**config.mk**
```make
export PLATFORM = ihp-sg13g2
export DESIGN_NAME = tlb_op_unit_flat
export DESIGN_NICKNAME = d
export VERILOG_FILES = /design/src/rtl/tlb_op_unit_pkg.sv /design/src/rtl/tlb_op_unit_if.sv /design/src/rtl/tlb_op_unit_fill_idx.sv /design/src/rtl/tlb_op_unit.sv /design/src/flat_wrapper.sv
export SDC_FILE = /design/constraint.sdc
export NUM_CORES = 1
export LEC_CHECK = 0
export ABC_CLOCK_PERIOD_IN_PS = 1180
export BUFFER_PORTS_ARGS = -buffer_cell sg13g2_buf_2
export CAP_MARGIN = 20
export CORE_AREA = 20 20 254 257
export DETAILED_ROUTE_END_ITERATION = 12
export DIE_AREA = 0 0 274 277
export GPL_ROUTABILITY_DRIVEN = 0
export PLACE_DENSITY_LB_ADDON = 0.25
export SYNTH_ARGS = -nofsm -noshare
export SYNTH_HDL_FRONTEND = slang
export SYNTH_SLANG_ARGS = --single-unit
```
**constraint.sdc**
```tcl
create_clock -name clk -period 1.18 [get_ports clk]
set_input_delay 0.118 -clock clk [delete_from_list [all_inputs] [get_ports clk]]
set_output_delay 0.118 -clock clk [all_outputs]
set_load 0.05 [all_outputs]
```
**src/rtl/tlb_op_unit_pkg.sv**
```systemverilog
// Shared MMU types for the TLB management sequencer: entry layout, op codes,
// FSM states and default table geometry.
package tlb_op_unit_pkg;

  localparam int TLBNUM_DEF   = 16;
  localparam int TLBIDLEN_DEF = 4;

  localparam logic [5:0] ECODE_TLBR = 6'h3f;
  localparam logic [4:0] INV_OP_MAX = 5'd6;

  typedef enum logic [2:0] {
    OP_SRCH = 3'd0,
    OP_RD   = 3'd1,
    OP_WR   = 3'd2,
    OP_FILL = 3'd3,
    OP_INV  = 3'd4
  } tlb_op_t;

  typedef enum logic [2:0] {
    S_IDLE,
    S_SRCH,
    S_RD,
    S_WR,
    S_INV,
    S_RESP
  } tlb_op_state_t;

  typedef struct packed {
    logic [18:0] vppn;
    logic [5:0]  ps;
    logic        g;
    logic [9:0]  asid;
    logic        e;
    logic [19:0] ppn0;
    logic [1:0]  plv0;
    logic [1:0]  mat0;
    logic        d0;
    logic        v0;
    logic [19:0] ppn1;
    logic [1:0]  plv1;
    logic [1:0]  mat1;
    logic        d1;
    logic        v1;
  } tlb_entry_t;

  typedef struct packed {
    logic                    hit;
    logic [TLBIDLEN_DEF-1:0] index;
  } tlb_result_t;

endpackage

```
**src/rtl/tlb_op_unit_if.sv**
```systemverilog
// Request/response channel between the CSR stage and the TLB op sequencer.
interface tlb_op_unit_if #(
  parameter int TLBIDLEN = 4
);
  import tlb_op_unit_pkg::*;

  logic                req_valid;
  logic                req_ready;
  tlb_op_t             req_op;
  tlb_entry_t          req_entry;
  logic [TLBIDLEN-1:0] req_index;
  logic                req_ne;
  logic                req_refill;
  logic [18:0]         req_vppn;
  logic [9:0]          req_asid;
  logic [4:0]          req_inv_op;
  logic [9:0]          req_inv_asid;
  logic [31:0]         req_inv_va;
  logic                flush;

  logic                resp_valid;
  logic                resp_hit;
  logic [TLBIDLEN-1:0] resp_index;
  tlb_entry_t          resp_entry;
  logic                resp_inv_err;

  modport master (
    output req_valid, req_op, req_entry, req_index, req_ne, req_refill,
           req_vppn, req_asid, req_inv_op, req_inv_asid, req_inv_va, flush,
    input  req_ready, resp_valid, resp_hit, resp_index, resp_entry, resp_inv_err
  );

  modport slave (
    input  req_valid, req_op, req_entry, req_index, req_ne, req_refill,
           req_vppn, req_asid, req_inv_op, req_inv_asid, req_inv_va, flush,
    output req_ready, resp_valid, resp_hit, resp_index, resp_entry, resp_inv_err
  );

endinterface

```
**src/rtl/tlb_op_unit_fill_idx.sv**
```systemverilog
// Free-running FILL replacement index; kept separate so the policy can become
// an LFSR without touching the sequencer.
module tlb_fill_idx #(
  parameter int TLBNUM   = 16,
  parameter int TLBIDLEN = 4
) (
  input  logic                clk,
  input  logic                rst_n,
  output logic [TLBIDLEN-1:0] idx_o
);

  logic [TLBIDLEN-1:0] cnt_q, cnt_d;

  always_comb begin
    cnt_d = cnt_q + TLBIDLEN'(1);
    if (cnt_q == TLBIDLEN'(TLBNUM - 1)) cnt_d = '0;
  end

  always_ff @(posedge clk or negedge rst_n) begin
    if (!rst_n) cnt_q <= '0;
    else        cnt_q <= cnt_d;
  end

  assign idx_o = cnt_q;

endmodule

```
**src/rtl/tlb_op_unit.sv**
```systemverilog
// Sequencer for TLBSRCH/TLBRD/TLBWR/TLBFILL/INVTLB sitting in front of tlb_top;
// one operation in flight, single-beat response back to the CSR stage.
module tlb_op_unit
  import tlb_op_unit_pkg::*;
#(
  parameter int TLBNUM   = TLBNUM_DEF,
  parameter int TLBIDLEN = TLBIDLEN_DEF
) (
  input  logic                clk,
  input  logic                rst_n,
  tlb_op_unit_if.slave        bus,
  output logic                srch_sel_o,
  output logic [18:0]         srch_vppn_o,
  output logic [9:0]          srch_asid_o,
  input  logic                srch_ok_i,
  input  logic                srch_found_i,
  input  logic [TLBIDLEN-1:0] srch_index_i,
  output logic                we_o,
  output logic [TLBIDLEN-1:0] w_index_o,
  output tlb_entry_t          w_entry_o,
  output logic [TLBIDLEN-1:0] r_index_o,
  input  tlb_entry_t          r_entry_i,
  output logic                invtlb_valid_o,
  output logic [4:0]          invtlb_op_o,
  output logic [9:0]          invtlb_asid_o,
  output logic [31:0]         invtlb_va_o
);

  tlb_op_state_t       state_q, state_d;
  tlb_entry_t          entry_q, entry_d;
  logic [TLBIDLEN-1:0] index_q, index_d;
  logic [18:0]         vppn_q, vppn_d;
  logic [9:0]          asid_q, asid_d;
  logic [4:0]          inv_op_q, inv_op_d;
  logic [9:0]          inv_asid_q, inv_asid_d;
  logic [31:0]         inv_va_q, inv_va_d;
  logic                hit_q, hit_d;
  logic [TLBIDLEN-1:0] rindex_q, rindex_d;
  tlb_entry_t          rentry_q, rentry_d;
  logic                inv_err_q, inv_err_d;
  logic [TLBIDLEN-1:0] fill_idx;
  logic                accept;

  tlb_fill_idx #(.TLBNUM(TLBNUM), .TLBIDLEN(TLBIDLEN)) u_fill_idx (
    .clk   (clk),
    .rst_n (rst_n),
    .idx_o (fill_idx)
  );

  assign accept = bus.req_valid & bus.req_ready & ~bus.flush;

  always_comb begin
    state_d    = state_q;
    entry_d    = entry_q;
    index_d    = index_q;
    vppn_d     = vppn_q;
    asid_d     = asid_q;
    inv_op_d   = inv_op_q;
    inv_asid_d = inv_asid_q;
    inv_va_d   = inv_va_q;
    hit_d      = hit_q;
    rindex_d   = rindex_q;
    rentry_d   = rentry_q;
    inv_err_d  = inv_err_q;
    unique case (state_q)
      S_IDLE: begin
        if (accept) begin
          // FILL resolves its target slot now, so later counter motion is irrelevant
          entry_d    = bus.req_entry;
          entry_d.e  = bus.req_refill | ~bus.req_ne;
          index_d    = (bus.req_op == OP_FILL) ? fill_idx : bus.req_index;
          vppn_d     = bus.req_vppn;
          asid_d     = bus.req_asid;
          inv_op_d   = bus.req_inv_op;
          inv_asid_d = bus.req_inv_asid;
          inv_va_d   = bus.req_inv_va;
          unique case (bus.req_op)
            OP_SRCH:       state_d = S_SRCH;
            OP_RD:         state_d = S_RD;
            OP_WR, OP_FILL: state_d = S_WR;
            OP_INV:        state_d = S_INV;
            default:       state_d = S_IDLE;
          endcase
        end
      end
      S_SRCH: begin
        if (bus.flush) begin
          state_d = S_IDLE;
        end else if (srch_ok_i) begin
          hit_d     = srch_found_i;
          rindex_d  = srch_index_i;
          inv_err_d = 1'b0;
          state_d   = S_RESP;
        end
      end
      S_RD: begin
        if (bus.flush) begin
          state_d = S_IDLE;
        end else begin
          hit_d     = r_entry_i.e;
          rindex_d  = index_q;
          rentry_d  = r_entry_i.e ? r_entry_i : '0;
          inv_err_d = 1'b0;
          state_d   = S_RESP;
        end
      end
      S_WR: begin
        inv_err_d = 1'b0;
        state_d   = S_RESP;
      end
      S_INV: begin
        inv_err_d = (inv_op_q > INV_OP_MAX);
        state_d   = S_RESP;
      end
      S_RESP:  state_d = S_IDLE;
      default: state_d = S_IDLE;
    endcase
  end

  always_ff @(posedge clk or negedge rst_n) begin
    if (!rst_n) begin
      state_q    <= S_IDLE;
      entry_q    <= '0;
      index_q    <= '0;
      vppn_q     <= '0;
      asid_q     <= '0;
      inv_op_q   <= '0;
      inv_asid_q <= '0;
      inv_va_q   <= '0;
      hit_q      <= 1'b0;
      rindex_q   <= '0;
      rentry_q   <= '0;
      inv_err_q  <= 1'b0;
    end else begin
      state_q    <= state_d;
      entry_q    <= entry_d;
      index_q    <= index_d;
      vppn_q     <= vppn_d;
      asid_q     <= asid_d;
      inv_op_q   <= inv_op_d;
      inv_asid_q <= inv_asid_d;
      inv_va_q   <= inv_va_d;
      hit_q      <= hit_d;
      rindex_q   <= rindex_d;
      rentry_q   <= rentry_d;
      inv_err_q  <= inv_err_d;
    end
  end

  // Strobes decode registered state only, so reset kills them immediately
  assign bus.req_ready    = (state_q == S_IDLE);
  assign bus.resp_valid   = (state_q == S_RESP);
  assign bus.resp_hit     = hit_q;
  assign bus.resp_index   = rindex_q;
  assign bus.resp_entry   = rentry_q;
  assign bus.resp_inv_err = inv_err_q;

  assign srch_sel_o     = (state_q == S_SRCH);
  assign srch_vppn_o    = vppn_q;
  assign srch_asid_o    = asid_q;
  assign we_o           = (state_q == S_WR);
  assign w_index_o      = index_q;
  assign w_entry_o      = entry_q;
  assign r_index_o      = index_q;
  assign invtlb_valid_o = (state_q == S_INV) && (inv_op_q <= INV_OP_MAX);
  assign invtlb_op_o    = inv_op_q;
  assign invtlb_asid_o  = inv_asid_q;
  assign invtlb_va_o    = inv_va_q;

endmodule

```
**src/flat_wrapper.sv**
```systemverilog
// flat-port wrapper written by rule: the top's interface ports become plain ports
module tlb_op_unit_flat import tlb_op_unit_pkg::*;
#(
  parameter int TLBNUM   = TLBNUM_DEF,
  parameter int TLBIDLEN = TLBIDLEN_DEF
)
  (clk, rst_n, srch_sel_o, srch_vppn_o, srch_asid_o, srch_ok_i, srch_found_i, srch_index_i, we_o, w_index_o, w_entry_o, r_index_o, r_entry_i, invtlb_valid_o, invtlb_op_o, invtlb_asid_o, invtlb_va_o, bus_req_valid, bus_req_op, bus_req_entry, bus_req_index, bus_req_ne, bus_req_refill, bus_req_vppn, bus_req_asid, bus_req_inv_op, bus_req_inv_asid, bus_req_inv_va, bus_flush, bus_req_ready, bus_resp_valid, bus_resp_hit, bus_resp_index, bus_resp_entry, bus_resp_inv_err);
  tlb_op_unit_if #(.TLBIDLEN(TLBIDLEN)) bus_i ();
  input  logic clk;
  input  logic rst_n;
  output logic srch_sel_o;
  output logic [18:0] srch_vppn_o;
  output logic [9:0] srch_asid_o;
  input  logic srch_ok_i;
  input  logic srch_found_i;
  input  logic [TLBIDLEN-1:0] srch_index_i;
  output logic we_o;
  output logic [TLBIDLEN-1:0] w_index_o;
  output tlb_entry_t w_entry_o;
  output logic [TLBIDLEN-1:0] r_index_o;
  input  tlb_entry_t r_entry_i;
  output logic invtlb_valid_o;
  output logic [4:0] invtlb_op_o;
  output logic [9:0] invtlb_asid_o;
  output logic [31:0] invtlb_va_o;
  input wire logic [$bits(bus_i.req_valid)-1:0] bus_req_valid;
  input wire logic [$bits(bus_i.req_op)-1:0] bus_req_op;
  input wire logic [$bits(bus_i.req_entry)-1:0] bus_req_entry;
  input wire logic [$bits(bus_i.req_index)-1:0] bus_req_index;
  input wire logic [$bits(bus_i.req_ne)-1:0] bus_req_ne;
  input wire logic [$bits(bus_i.req_refill)-1:0] bus_req_refill;
  input wire logic [$bits(bus_i.req_vppn)-1:0] bus_req_vppn;
  input wire logic [$bits(bus_i.req_asid)-1:0] bus_req_asid;
  input wire logic [$bits(bus_i.req_inv_op)-1:0] bus_req_inv_op;
  input wire logic [$bits(bus_i.req_inv_asid)-1:0] bus_req_inv_asid;
  input wire logic [$bits(bus_i.req_inv_va)-1:0] bus_req_inv_va;
  input wire logic [$bits(bus_i.flush)-1:0] bus_flush;
  output wire logic [$bits(bus_i.req_ready)-1:0] bus_req_ready;
  output wire logic [$bits(bus_i.resp_valid)-1:0] bus_resp_valid;
  output wire logic [$bits(bus_i.resp_hit)-1:0] bus_resp_hit;
  output wire logic [$bits(bus_i.resp_index)-1:0] bus_resp_index;
  output wire logic [$bits(bus_i.resp_entry)-1:0] bus_resp_entry;
  output wire logic [$bits(bus_i.resp_inv_err)-1:0] bus_resp_inv_err;
  assign bus_i.req_valid = bus_req_valid;
  assign bus_i.req_op = bus_req_op;
  assign bus_i.req_entry = bus_req_entry;
  assign bus_i.req_index = bus_req_index;
  assign bus_i.req_ne = bus_req_ne;
  assign bus_i.req_refill = bus_req_refill;
  assign bus_i.req_vppn = bus_req_vppn;
  assign bus_i.req_asid = bus_req_asid;
  assign bus_i.req_inv_op = bus_req_inv_op;
  assign bus_i.req_inv_asid = bus_req_inv_asid;
  assign bus_i.req_inv_va = bus_req_inv_va;
  assign bus_i.flush = bus_flush;
  assign bus_req_ready = bus_i.req_ready;
  assign bus_resp_valid = bus_i.resp_valid;
  assign bus_resp_hit = bus_i.resp_hit;
  assign bus_resp_index = bus_i.resp_index;
  assign bus_resp_entry = bus_i.resp_entry;
  assign bus_resp_inv_err = bus_i.resp_inv_err;
  tlb_op_unit #(.TLBNUM(TLBNUM), .TLBIDLEN(TLBIDLEN)) u_core (.clk(clk), .rst_n(rst_n), .bus(bus_i), .srch_sel_o(srch_sel_o), .srch_vppn_o(srch_vppn_o), .srch_asid_o(srch_asid_o), .srch_ok_i(srch_ok_i), .srch_found_i(srch_found_i), .srch_index_i(srch_index_i), .we_o(we_o), .w_index_o(w_index_o), .w_entry_o(w_entry_o), .r_index_o(r_index_o), .r_entry_i(r_entry_i), .invtlb_valid_o(invtlb_valid_o), .invtlb_op_o(invtlb_op_o), .invtlb_asid_o(invtlb_asid_o), .invtlb_va_o(invtlb_va_o));
endmodule
```
After elaboration in Yosys (flattened, before gate mapping). Cells that the tools add are included.

Register bits: 271. Bits of input ports: 273. Logic and storage cells: 97.

Add/sub/neg operators: 1. Magnitude comparators: 2. Equality and inequality tests: 15. Muxes and demuxes: 21. Bitwise operators: 5. Reductions and logical operators: 12.

Operators by type and width (number): 2-to-1 mux 89 bit (1); case mux 3 bit (4 select lines) (2); 2-to-1 mux 4 bit (5); == test 3 x 2 -> 1 bit (second input constant) (4); 2-to-1 mux 3 bit (4); == test 3 bit (second input constant) (3); case mux 4 bit (2 select lines) (1); AND reduction 4 bit (2); == test 3 x 1 -> 1 bit (second input constant) (2); logical NOT 3 bit (2); 2-to-1 mux 1 bit (6); != test 2 bit (second input constant) (3); AND reduction 2 bit (3); > comparator 5 x 3 -> 1 bit (second input constant) (1); <= comparator 5 x 3 -> 1 bit (second input constant) (1); adder 4 x 1 -> 4 bit (second input constant) (1); == test 4 bit (second input constant) (1); case mux 1 bit (4 select lines) (1); nonzero test 4 bit (1); OR reduction 2 bit (2); != test 3 x 1 -> 1 bit (second input constant) (1); AND 1 bit (2); != test 2 x 1 -> 1 bit (second input constant) (1); inverter 1 bit (2); other kinds (4) (4).

Logic depth before layout (Yosys ltp). Gate-level depths: netlist of the first run.

Depth in word-level cells: 5. Gate-level depth with buffers: 8. Depth with buffers taken out: 4.

Modules after synthesis. From an unflattened synthesis of the first run, not the netlist that was laid out.

Cells, all modules: 832. Area, all modules: 20185.1 sq um.

By module, submodules not included: tlb_op_unit (times used 1, cells an instance 822, area an instance 19923.9 sq um); tlb_fill_idx (times used 1, cells an instance 10, area an instance 261.3 sq um).

Worst setup path before layout of the first run. Ideal clock, no wire load.

Path kind: register to register. From: reg u_core.state_q[2]. To: reg u_core.state_q[0]. Library setup time: 0.130 ns. Data arrival time: 0.929 ns. Setup slack: 0.120 ns. Stages on the path, launching flop included: 5. Buffers on the path: 1. Clock period less this slack: 1.060 ns. Cell sequence: dfrbpq_1 > buf_1 > nor3_2 > nand3b_1 > a22oi_1.

Longest elaborated chain between the ends: 5. Elaborated cells between the ends (all ways): 12. Classes of those cells: eq/ne: 6; mux: 1; bitwise: 2; reduce/logical: 3.

Ends and longest elaborated chain: start: declaration (line tlb_op_unit.sv:29) `tlb_op_state_t state_q, state_d;`; start signal: assignment (line tlb_op_unit.sv:135) `state_q <= state_d;`; logical NOT 3 bit (*) (line tlb_op_unit.sv:151) `assign bus.req_ready = (state_q == S_IDLE);`; named net bus_req_ready (line flat_wrapper.sv:38) `output wire logic [$bits(bus_i.req_ready)-1:0] bus_req_ready;`; AND 1 bit (2 in series) (line tlb_op_unit.sv:50) `assign accept = bus.req_valid & bus.req_ready & ~bus.flush;`; != test 2 bit (no source line); AND reduction 2 bit (no source line).

The timed path passes the listed nets; every way through them passes the cells marked *. A chain may end at the register's enable or synchronous reset.

Worst setup path after layout of the first run.
From: reg u_core.state_q[2]. To: reg u_core.inv_va_q[20], in the netlist u_core.invtlb_va_o[20].

Longest elaborated chain between the ends: 4.

Ends and longest elaborated chain: logical NOT 3 bit (*) (line tlb_op_unit.sv:65, tlb_op_unit.sv:151); AND 1 bit (2 in series) (line tlb_op_unit.sv:50); AND reduction 2 bit (no source line) (*); end signal: assignment (line tlb_op_unit.sv:142) `inv_va_q <= inv_va_d;`; end: declaration (line tlb_op_unit.sv:36) `logic [31:0] inv_va_q, inv_va_d;`.

Mark *: on every way between the ends. The rest lies on a longest branch, timed or not.

==> flow_summary.toml, run 1 <==
[critical_path]
crit-reg2reg-launch = "u_core.state_q[2]"
cp_data_required_time_ps = 1360
end_kind = "register"
critical_path.max_fanout = 6
timing.reg2reg.worst_path_depth = 6
critPathKind = "register to register"
critical_path.startpoint = "u_core.state_q[2]"
worstSetupStartpointType = "register"
critical_path_arrival_ps = 1270

[placed_design]
placed_cell_area_um2 = 25500
detailed_place_hpwl_um = 44200
place.port_buffers = 544

[final_layout]
layout_commonest_cell = "sg13g2_buf_2"
ff_latch_area_um2 = 13300
fill_cells = 2547
syn_to_final_growth_pct = 59.6
multi_input_logic_area_um2 = 5940
antenna-diode-count = 0
finish.utilization = 0.591
design.final.nets = 2035
final_layout_size_suffix_gt1_frac = 0.377
final_cell_area_um2 = 31800
layout.cells.most_common_list = "sg13g2_buf_2, sg13g2_dfrbpq_1, sg13g2_dlygate4sd3_1"

[drt]
wirelength_um = 60800
avgViaCountPerCell = 5.46
remaining_drc_errors = 0
detail-route-antenna-nets = 0
detail_route.first_pass.iterations = 4
detailedRoute.firstIterationViolations = 403
drt-wirelength-per-cell_um = 34.4
route.vias.total = 9656

[clock_tree]
tritoncts.num_buffers = 43
clockRootBuffer = "sg13g2_buf_8"
worstSkewPairLatency_ps = 310
cts.reportedPaths.clkPinSlew_ps = 30
ctsLongestPathBuffers = 3
tritoncts = "done"
cts.sink_count = 271
cts-htree-levels = 3

[run_status]
outcome = "completed"

[power]
ir_drop_v = 0.0239
powerDensity_nw_per_um2 = 1320
leakage_power_uw = 1.72

[die]
die_h_um = 277
initial_utilization = 0.370
die-area_um2 = 75900
floorplan.io_pins = 546
num_rows = 61
placeableCoreArea_um2 = 53900
tapCellCount = 0
die_w_um = 274

[timing]
maxSlewViolCount = 0
clock_skew_ps = 12.3
highest_attainable_clock_frequency_mhz = 917
max_fanout_violation_count = 0
maxSlewHeadroom = 0.895
fin_crit_ps = 1090
hold_viol = 0
worst_pin_slew_ps = 264
setup_viol = 0
portion_of_the_clock_cycle_consumed_by_the_worst_path_in_the_final_layout = 0.924

[hold_path]
worstHoldStart = "r_entry_i[42]"
holdPathStages = 3
hold_class = "input pin to register"

[run]
max_cap_violations = 0

[synthesis]
synthesis.area_um2 = 19900
syn-num-nets = 1104
synth.yosys.warnings = 1
ys_seq_elements = 271
synth.avg_cell_area_um2 = 24.0
netlist_instances = 831
yosys.cell_types.count = 26
post_synthesis_sequential_area_ratio = 0.666

[global_route]
grt_pass1_wl_um = 86000
number_of_antenna_violations_at_the_first_check_in_global_routing = 0
grt_usage = 0.101
grt-ovfl-total = 0
vias_in_the_first_global_route = 10491
grt_start_max_net_pins = 9
==> cell usage after synthesis, drive strengths merged <==
cell type | count | share of area
nor3 | 4 | 0.0029
dfrbpq | 271 | 0.67
and2 | 2 | 0.00091
a21o | 1 | 0.00064
o21ai | 94 | 0.043
a22oi | 3 | 0.0016
nand3 | 3 | 0.0014
nand3b | 3 | 0.0019
xor2 | 1 | 0.00073
nor2 | 6 | 0.0022
buf | 58 | 0.037
nor2b | 7 | 0.0032
inv | 2 | 0.00055
xnor2 | 2 | 0.0015
mux2 | 183 | 0.17
a21oi | 2 | 0.00091
or2 | 1 | 0.00045
and3 | 2 | 0.0013
nand2b | 3 | 0.0014
nand2 | 182 | 0.066
nor4 | 1 | 0.00055
==> cell families after synthesis <==
group | synth area share
DFF | 0.666
and+or+nand+nor | 0.0823
muxes | 0.166
AOI/OAI and AO/OA | 0.0459
buffers and inverters | 0.0375
xor gates and xnor gates | 0.00218
==> sequential cells by signal, indices dropped and copies added, names as in the netlist, 5 cells and up <==
register,count
u_core.bus.resp_entry,89
u_core.invtlb_asid_o,10
u_core.invtlb_op_o,5
u_core.invtlb_va_o,32
u_core.srch_asid_o,10
u_core.srch_vppn_o,19
u_core.w_entry_o,89
==> power by group <==
group / switching, µW / internal, µW
Clock: 2750 / 5470
Combinational: 9590 / 5090
Sequential: 1440 / 17700
Total: 13800 / 28300
==> final timing paths <==
kind                       slack [ps]                    endpoint
max in group asynchronous         590    u_core.bus.resp_entry[7]
min                                30   u_core.bus.resp_entry[42]
max                                90      u_core.invtlb_va_o[20]
min reg2reg                       280  u_core.u_fill_idx.idx_o[3]
max reg2reg                        90      u_core.invtlb_va_o[20]
min in group asynchronous         230      u_core.invtlb_va_o[17]
==> cell type report <==
cell class                      count  area share
Clock buffer                       49      0.0636
Clock inverter                      1    0.000171
Inverter                            2    0.000342
Multi-Input combinational cell    500       0.186
Sequential cell                   271       0.417
Timing Repair Buffer              944       0.332
==> per-stage QoR <==
step / hold slack [ps] / std cells / setup slack (ps) / setup TNS, ps / power, µW
finish: 32.6 / 1767 / 89.5 / 0 / 42100
global placement: 271 / 1461 / 72.2 / 0 / 32800
detailed placement: 272 / 1462 / -90.5 / -2340 / 32900
floorplan: 179 / 831 / 120 / 0 / 28200
CTS: 6.63 / 1763 / -3.19 / -3.19 / 41800
global route: 9.93 / 1767 / -4.33 / -4.33 / 43300
==> repair_timing <==
| item | CTS | global route |
|---|---|---|
| gates resized for setup | 21 | 18 |
| hold buffers | 249 | 0 |
| pin swaps | 3 | 5 |
| setup endpoints to repair | 39 | 63 |
| hold endpoints to repair | 249 | 0 |
| setup buffers | 2 | 4 |
==> routing by layer <==
layer   global-route usage  up-vias  routed length, µm  share of wire
Metal2               0.245     4592              31900           0.52
Metal1                   -     4916                  -              -
Metal3               0.165      146              27700           0.46
Metal5                   0        -                 66         0.0011
Metal4             0.00216        2               1180          0.019
==> critical path: stages, from the launching register on <==
cell and delay [ps]:
sg13g2_dfrbpq_1 180, sg13g2_nor3_2 110, sg13g2_nand3b_1 150, sg13g2_buf_8 120, sg13g2_buf_8 80, sg13g2_buf_1 150
sg13g2_mux2_1 180
Note: power is estimated with default switching activity, not from simulation.
==> run 2: changes to the inputs <==
==> constraint.sdc (replaced) <==
create_clock -name clk -period 1.18 [get_ports clk]
set_input_delay 0 -clock clk [delete_from_list [all_inputs] [get_ports clk]]
set_output_delay 0 -clock clk [all_outputs]
set_load 0.05 [all_outputs]
==> run 2 against run 1 <==
Design area up 0.22%. Routed wire length down 1.1%. Global-route usage about the same. Die area unchanged. Maximum frequency down 0.73%. Combinational power about the same. Critical path type unchanged.
==> flow_summary.toml, run 2 (synthesis results as in run 1) <==
[die]
die_h_um = 277
floorplan.io_pins = 546
placeableCoreArea_um2 = 53900
tapCellCount = 0
die_w_um = 274
initial_utilization = 0.370
num_rows = 61
die-area_um2 = 75900

[placed_design]
post-place-cells = 1461
place.port_buffers = 544
detailed_place_hpwl_um = 44100

[critical_path]
critPathKind = "register to register"
cp_data_required_time_ps = 1360
worstSetupStartpointType = "register"
timing.critical_path.cells = "nor3_2 -> nand3b_1 -> buf_8 -> buf_8 -> buf_1 -> mux2_1"
critical_path.slowest_cell = "sg13g2_dfrbpq_1"
critical_path_arrival_ps = 1280
timing.critical_path.mode_cell = "sg13g2_buf_8"
end_kind = "register"
critPathMaxStageDelay_ps = 190
critical_path.max_fanout = 8

[drt]
metal4RoutedLength_um = 834
detailedRoute.firstIterationViolations = 422
drt-wirelength-per-cell_um = 33.7
routedLengthmetal2_um = 31700
wirelength_um = 60200
route.vias.total = 9725
avgViaCountPerCell = 5.45
remaining_drc_errors = 0
detail_route.first_pass.iterations = 5
metal3WireLength_um = 27600
detail-route-antenna-nets = 0

[final_layout]
design.final.nets = 2052
fill_cells = 2536
syn_to_final_growth_pct = 60.0
final_layout_size_suffix_gt1_frac = 0.361
finish.utilization = 0.592
layout.cells.most_common_list = "sg13g2_buf_2, sg13g2_dfrbpq_1, sg13g2_dlygate4sd3_1"
antenna-diode-count = 0
layout_commonest_cell = "sg13g2_buf_2"
multi_input_logic_area_um2 = 5920
layoutNonFillerInstCount = 1784
ff_latch_area_um2 = 13300

[timing]
setup_viol = 0
max_fanout_violation_count = 0
clock_skew_ps = 9.29
portion_of_the_clock_cycle_consumed_by_the_worst_path_in_the_final_layout = 0.931
fin_crit_ps = 1100
highest_attainable_clock_frequency_mhz = 910
maxSlewHeadroom = 0.884
maxSlewViolCount = 0
hold_viol = 0
tns_ps = 0
worst_pin_slew_ps = 291

[power]
fin_total_pwr_uw = 41900
leakage_power_uw = 1.72
powerDensity_nw_per_um2 = 1310
ir_drop_v = 0.0370

[clock_tree]
ctsLongestPathBuffers = 3
clockRootBuffer = "sg13g2_buf_8"
cts.reportedPaths.clkPinSlew_ps = 30
worstSkewPairLatency_ps = 300
tritoncts.num_buffers = 43
cts.sink_count = 271
tritoncts = "done"
cts-htree-levels = 3

[run_status]
outcome = "completed"

[global_route]
grt_start_max_net_pins = 9
vias_in_the_first_global_route = 10510
grt-ovfl-total = 0
grt_usage = 0.101
number_of_antenna_violations_at_the_first_check_in_global_routing = 0
grt_pass1_wl_um = 86100

[run]
max_cap_violations = 0

[hold_path]
hold_class = "input pin to register"
[run 2: where the power goes]
group | internal [µW] | switching (µW)
clock network | 5470 | 2750
registers | 17700 | 1420
logic | 4990 | 9520
[run 2: repair_timing]
action,CTS,global route
resized for setup,4,8
cloned,0,0
setup buffers,0,3
pin swaps,0,2
endpoints found under the setup margin,18,35
hold buffers,270,0
endpoints found under the hold margin,265,0
[run 2: critical path: cells and delay by family (launching register included)]
kind / cells / cell delay, ps
buffers and inverters: 3 / 380
flip-flops: 1 / 190
multiplexers: 1 / 170
AND/OR/NAND/NOR: 2 / 240
[run 2: path summary, 6_finish.rpt]
path | from | to | slack [ps] | depth (start not counted)
setup / recovery | u_core.state_q[2] | u_core.w_entry_o[63] | 80 | 6
hold / removal | r_entry_i[52] | u_core.bus.resp_entry[88] | 50 | 4
setup reg to reg | u_core.state_q[2] | u_core.w_entry_o[63] | 80 | 6
hold reg to reg | u_core.u_fill_idx.idx_o[3] | u_core.u_fill_idx.idx_o[3] | 280 | 1
max in group asynchronous | rst_n | u_core.bus.resp_entry[19] | 740 | 4
min in group asynchronous | rst_n | u_core.w_entry_o[72] | 90 | 3
[run 2: cell type report]
| class | count | area share |
|---|---|---|
| Clock buffer | 49 | 0.0635 |
| Clock inverter | 1 | 0.000171 |
| Inverter | 2 | 0.000341 |
| Multi-Input combinational cell | 500 | 0.186 |
| Sequential cell | 271 | 0.416 |
| Timing Repair Buffer | 961 | 0.334 |
[run 2: through the flow]
stage	area, µm²	hold slack (ps)	setup slack (ps)
after global routing	31900	48.4	-2.93
after floorplan	19900	60.7	120
final	31900	53.7	81.5
after detailed placement	25400	177	-17.3
after CTS	31900	23.7	3.41
after global placement	25400	175	62.4
[run 2: routing by layer]
metal,track usage,part of all wire
Metal2,0.244,0.53
Metal3,0.166,0.46
Metal4,0.00108,0.014
Metal5,0,0
==> run 3: changes to the inputs <==
--- a/config.mk
+++ b/config.mk
@@ -11,2 +11,3 @@
 export CORE_AREA = 20 20 254 257
+export CTS_BUF_LIST = sg13g2_buf_2
 export DETAILED_ROUTE_END_ITERATION = 12
==> constraint.sdc (replaced) <==
create_clock -name clk -period 1.18 [get_ports clk]
set_input_delay 0.118 -clock clk [delete_from_list [all_inputs] [get_ports clk]]
set_output_delay 0.118 -clock clk [all_outputs]
set_load 0.05 [all_outputs]
==> run 3 against run 2 <==
The flow now finishes with violations (fanout limit, setup timing). Sequential share of layout area shrank 1.5 points. Non-clock buffer count grew 54. Flip-flop and latch count is the same. Global-route usage grew 0.38 points. Hold slack gained 6.5 ps. Register-to-register slack lost 180 ps. Maximum frequency shrank 14%. Die area is the same. Critical path type unchanged. Critical endpoint is now u_core.w_entry_o[17]. Highest routed layer is now Metal5.
==> flow_summary.toml, run 3 (synthesis results as in run 1) <==
[timing]
grt_setup_unrepaired = "true"
maxSlewViolCount = 0
clock_skew_ps = 28.9
tns_ps = -9110
highest_attainable_clock_frequency_mhz = 782
fin_crit_ps = 1280
max_fanout_violation_count = 1
portion_of_the_clock_cycle_consumed_by_the_worst_path_in_the_final_layout = 1.08
maxSlewHeadroom = 0.896
hold_viol = 0
worst_pin_slew_ps = 260
setup_slack_after_layout_ps = -99.3
setup_viol = 165

[placed_design]
detailed_place_hpwl_um = 44200
dp_slack_ps = -90.5
place.port_buffers = 544

[die]
floorplan.io_pins = 546
die-area_um2 = 75900
initial_utilization = 0.370
num_rows = 61
die_h_um = 277
die_w_um = 274
placeableCoreArea_um2 = 53900
tapCellCount = 0

[global_route]
grt_pass1_wl_um = 88900
number_of_antenna_violations_at_the_first_check_in_global_routing = 1
grt-ovfl-total = 0
vias_in_the_first_global_route = 10877
grt_start_max_net_pins = 17
grt_usage = 0.104

[drt]
drt-wirelength-per-cell_um = 33.2
detail-route-antenna-nets = 0
detail_route.first_pass.iterations = 4
wirelength_um = 63500
route.vias.total = 10182
remaining_drc_errors = 0
detailedRoute.firstIterationViolations = 562
avgViaCountPerCell = 5.31

[clock_tree]
tritoncts = "done"
worstSkewPairLatency_ps = 480
tritoncts.num_buffers = 84
cts.sink_count = 271
cts-htree-levels = 4
ctsLongestPathBuffers = 3
clockRootBuffer = "sg13g2_buf_2"
cts.reportedPaths.clkPinSlew_ps = 70

[final_layout]
design.final.nets = 2147
multi_input_logic_area_um2 = 5960
layout_commonest_cell = "sg13g2_buf_2"
syn_to_final_growth_pct = 66.2
finish.utilization = 0.615
final_layout_size_suffix_gt1_frac = 0.400
fill_cells = 2451
ff_latch_area_um2 = 13300
antenna-diode-count = 0
layout.cells.most_common_list = "sg13g2_buf_2, sg13g2_dlygate4sd3_1, sg13g2_dfrbpq_1"

[critical_path]
cp_data_required_time_ps = 1520
critical_path.startpoint = "u_core.state_q[0]"
timing.reg2reg.setup_slack_ps = -100
end_kind = "register"
worstSetupStartpointType = "register"
crit-reg2reg-launch = "u_core.state_q[0]"
critical_path_arrival_ps = 1620
timing.reg2reg.worst_path_depth = 9
r2r-end = "u_core.w_entry_o[17]"
critical_path.max_fanout = 8
critPathKind = "register to register"

[power]
ir_drop_v = 0.0232
powerDensity_nw_per_um2 = 1180
leakage_power_uw = 1.66

[run_status]
outcome = "finished with violations"
violations = "fanout limit, setup timing"

[hold_path]
hold_class = "input pin to asynchronous set/reset pin"

[run]
max_cap_violations = 0
-- run 3: worst max path at each step --
| stage | endpoint | cells after the start |
|---|---|---|
| floorplan | u_core.state_q[0] | 4 |
| global placement | u_core.w_entry_o[63] | 5 |
| detailed placement | u_core.srch_vppn_o[11] | 6 |
| CTS | invtlb_valid_o | 4 |
| global route | invtlb_valid_o | 5 |
| finish | u_core.w_entry_o[17] | 9 |
-- run 3: repair_timing --
action	4_1_cts	5_1_grt
resized for setup	63	115
setup buffers	28	22
endpoints found under the setup margin	40	188
hold endpoints to repair	266	6
hold buffers	284	2
pin swaps	6	7
-- run 3: power breakdown --
group	internal, µW	total [µW]	switching [µW]
logic	6030	15900	9820
clock network	1690	4160	2470
registers	17600	19100	1450
total	25300	39100	13700
-- run 3: metal layers --
metal	track usage	vias to the layer above	routed length (µm)	share of wire
Metal1	-	5153	-	-
Metal2	0.254	4847	33600	0.53
Metal3	0.168	180	28200	0.44
Metal5	0.000403	-	64	0.0010
Metal4	0.00558	2	1670	0.026
-- run 3: layout make-up --
type	instances	share of cell area
clock buffers	97	0.0265
clock inverters	31	0.00553
inverters	2	0.000328
multi-input cells	500	0.180
flip-flops and latches	271	0.401
repair buffers	1015	0.387
-- run 3: worst max-delay path: stages, from the launching register on --
cell and delay (ps):
sg13g2_dfrbpq_2 210, sg13g2_buf_1 70, sg13g2_buf_2 70, sg13g2_nor3_2 90, sg13g2_nand3b_1 160, sg13g2_buf_8 140, sg13g2_buf_16 90, sg13g2_buf_16 90
sg13g2_buf_16 80, sg13g2_mux2_1 140
-- run 3: metrics by stage --
step	std cells	hold slack (ps)	cell area (µm²)	power [µW]
finish	1916	60.2	33100	39100
global route	1916	-9.31	33100	40400
CTS	1902	23.4	31800	38100
detailed placement	1462	272	25500	32900
global placement	1461	271	25500	32800
floorplan	831	179	19900	28200
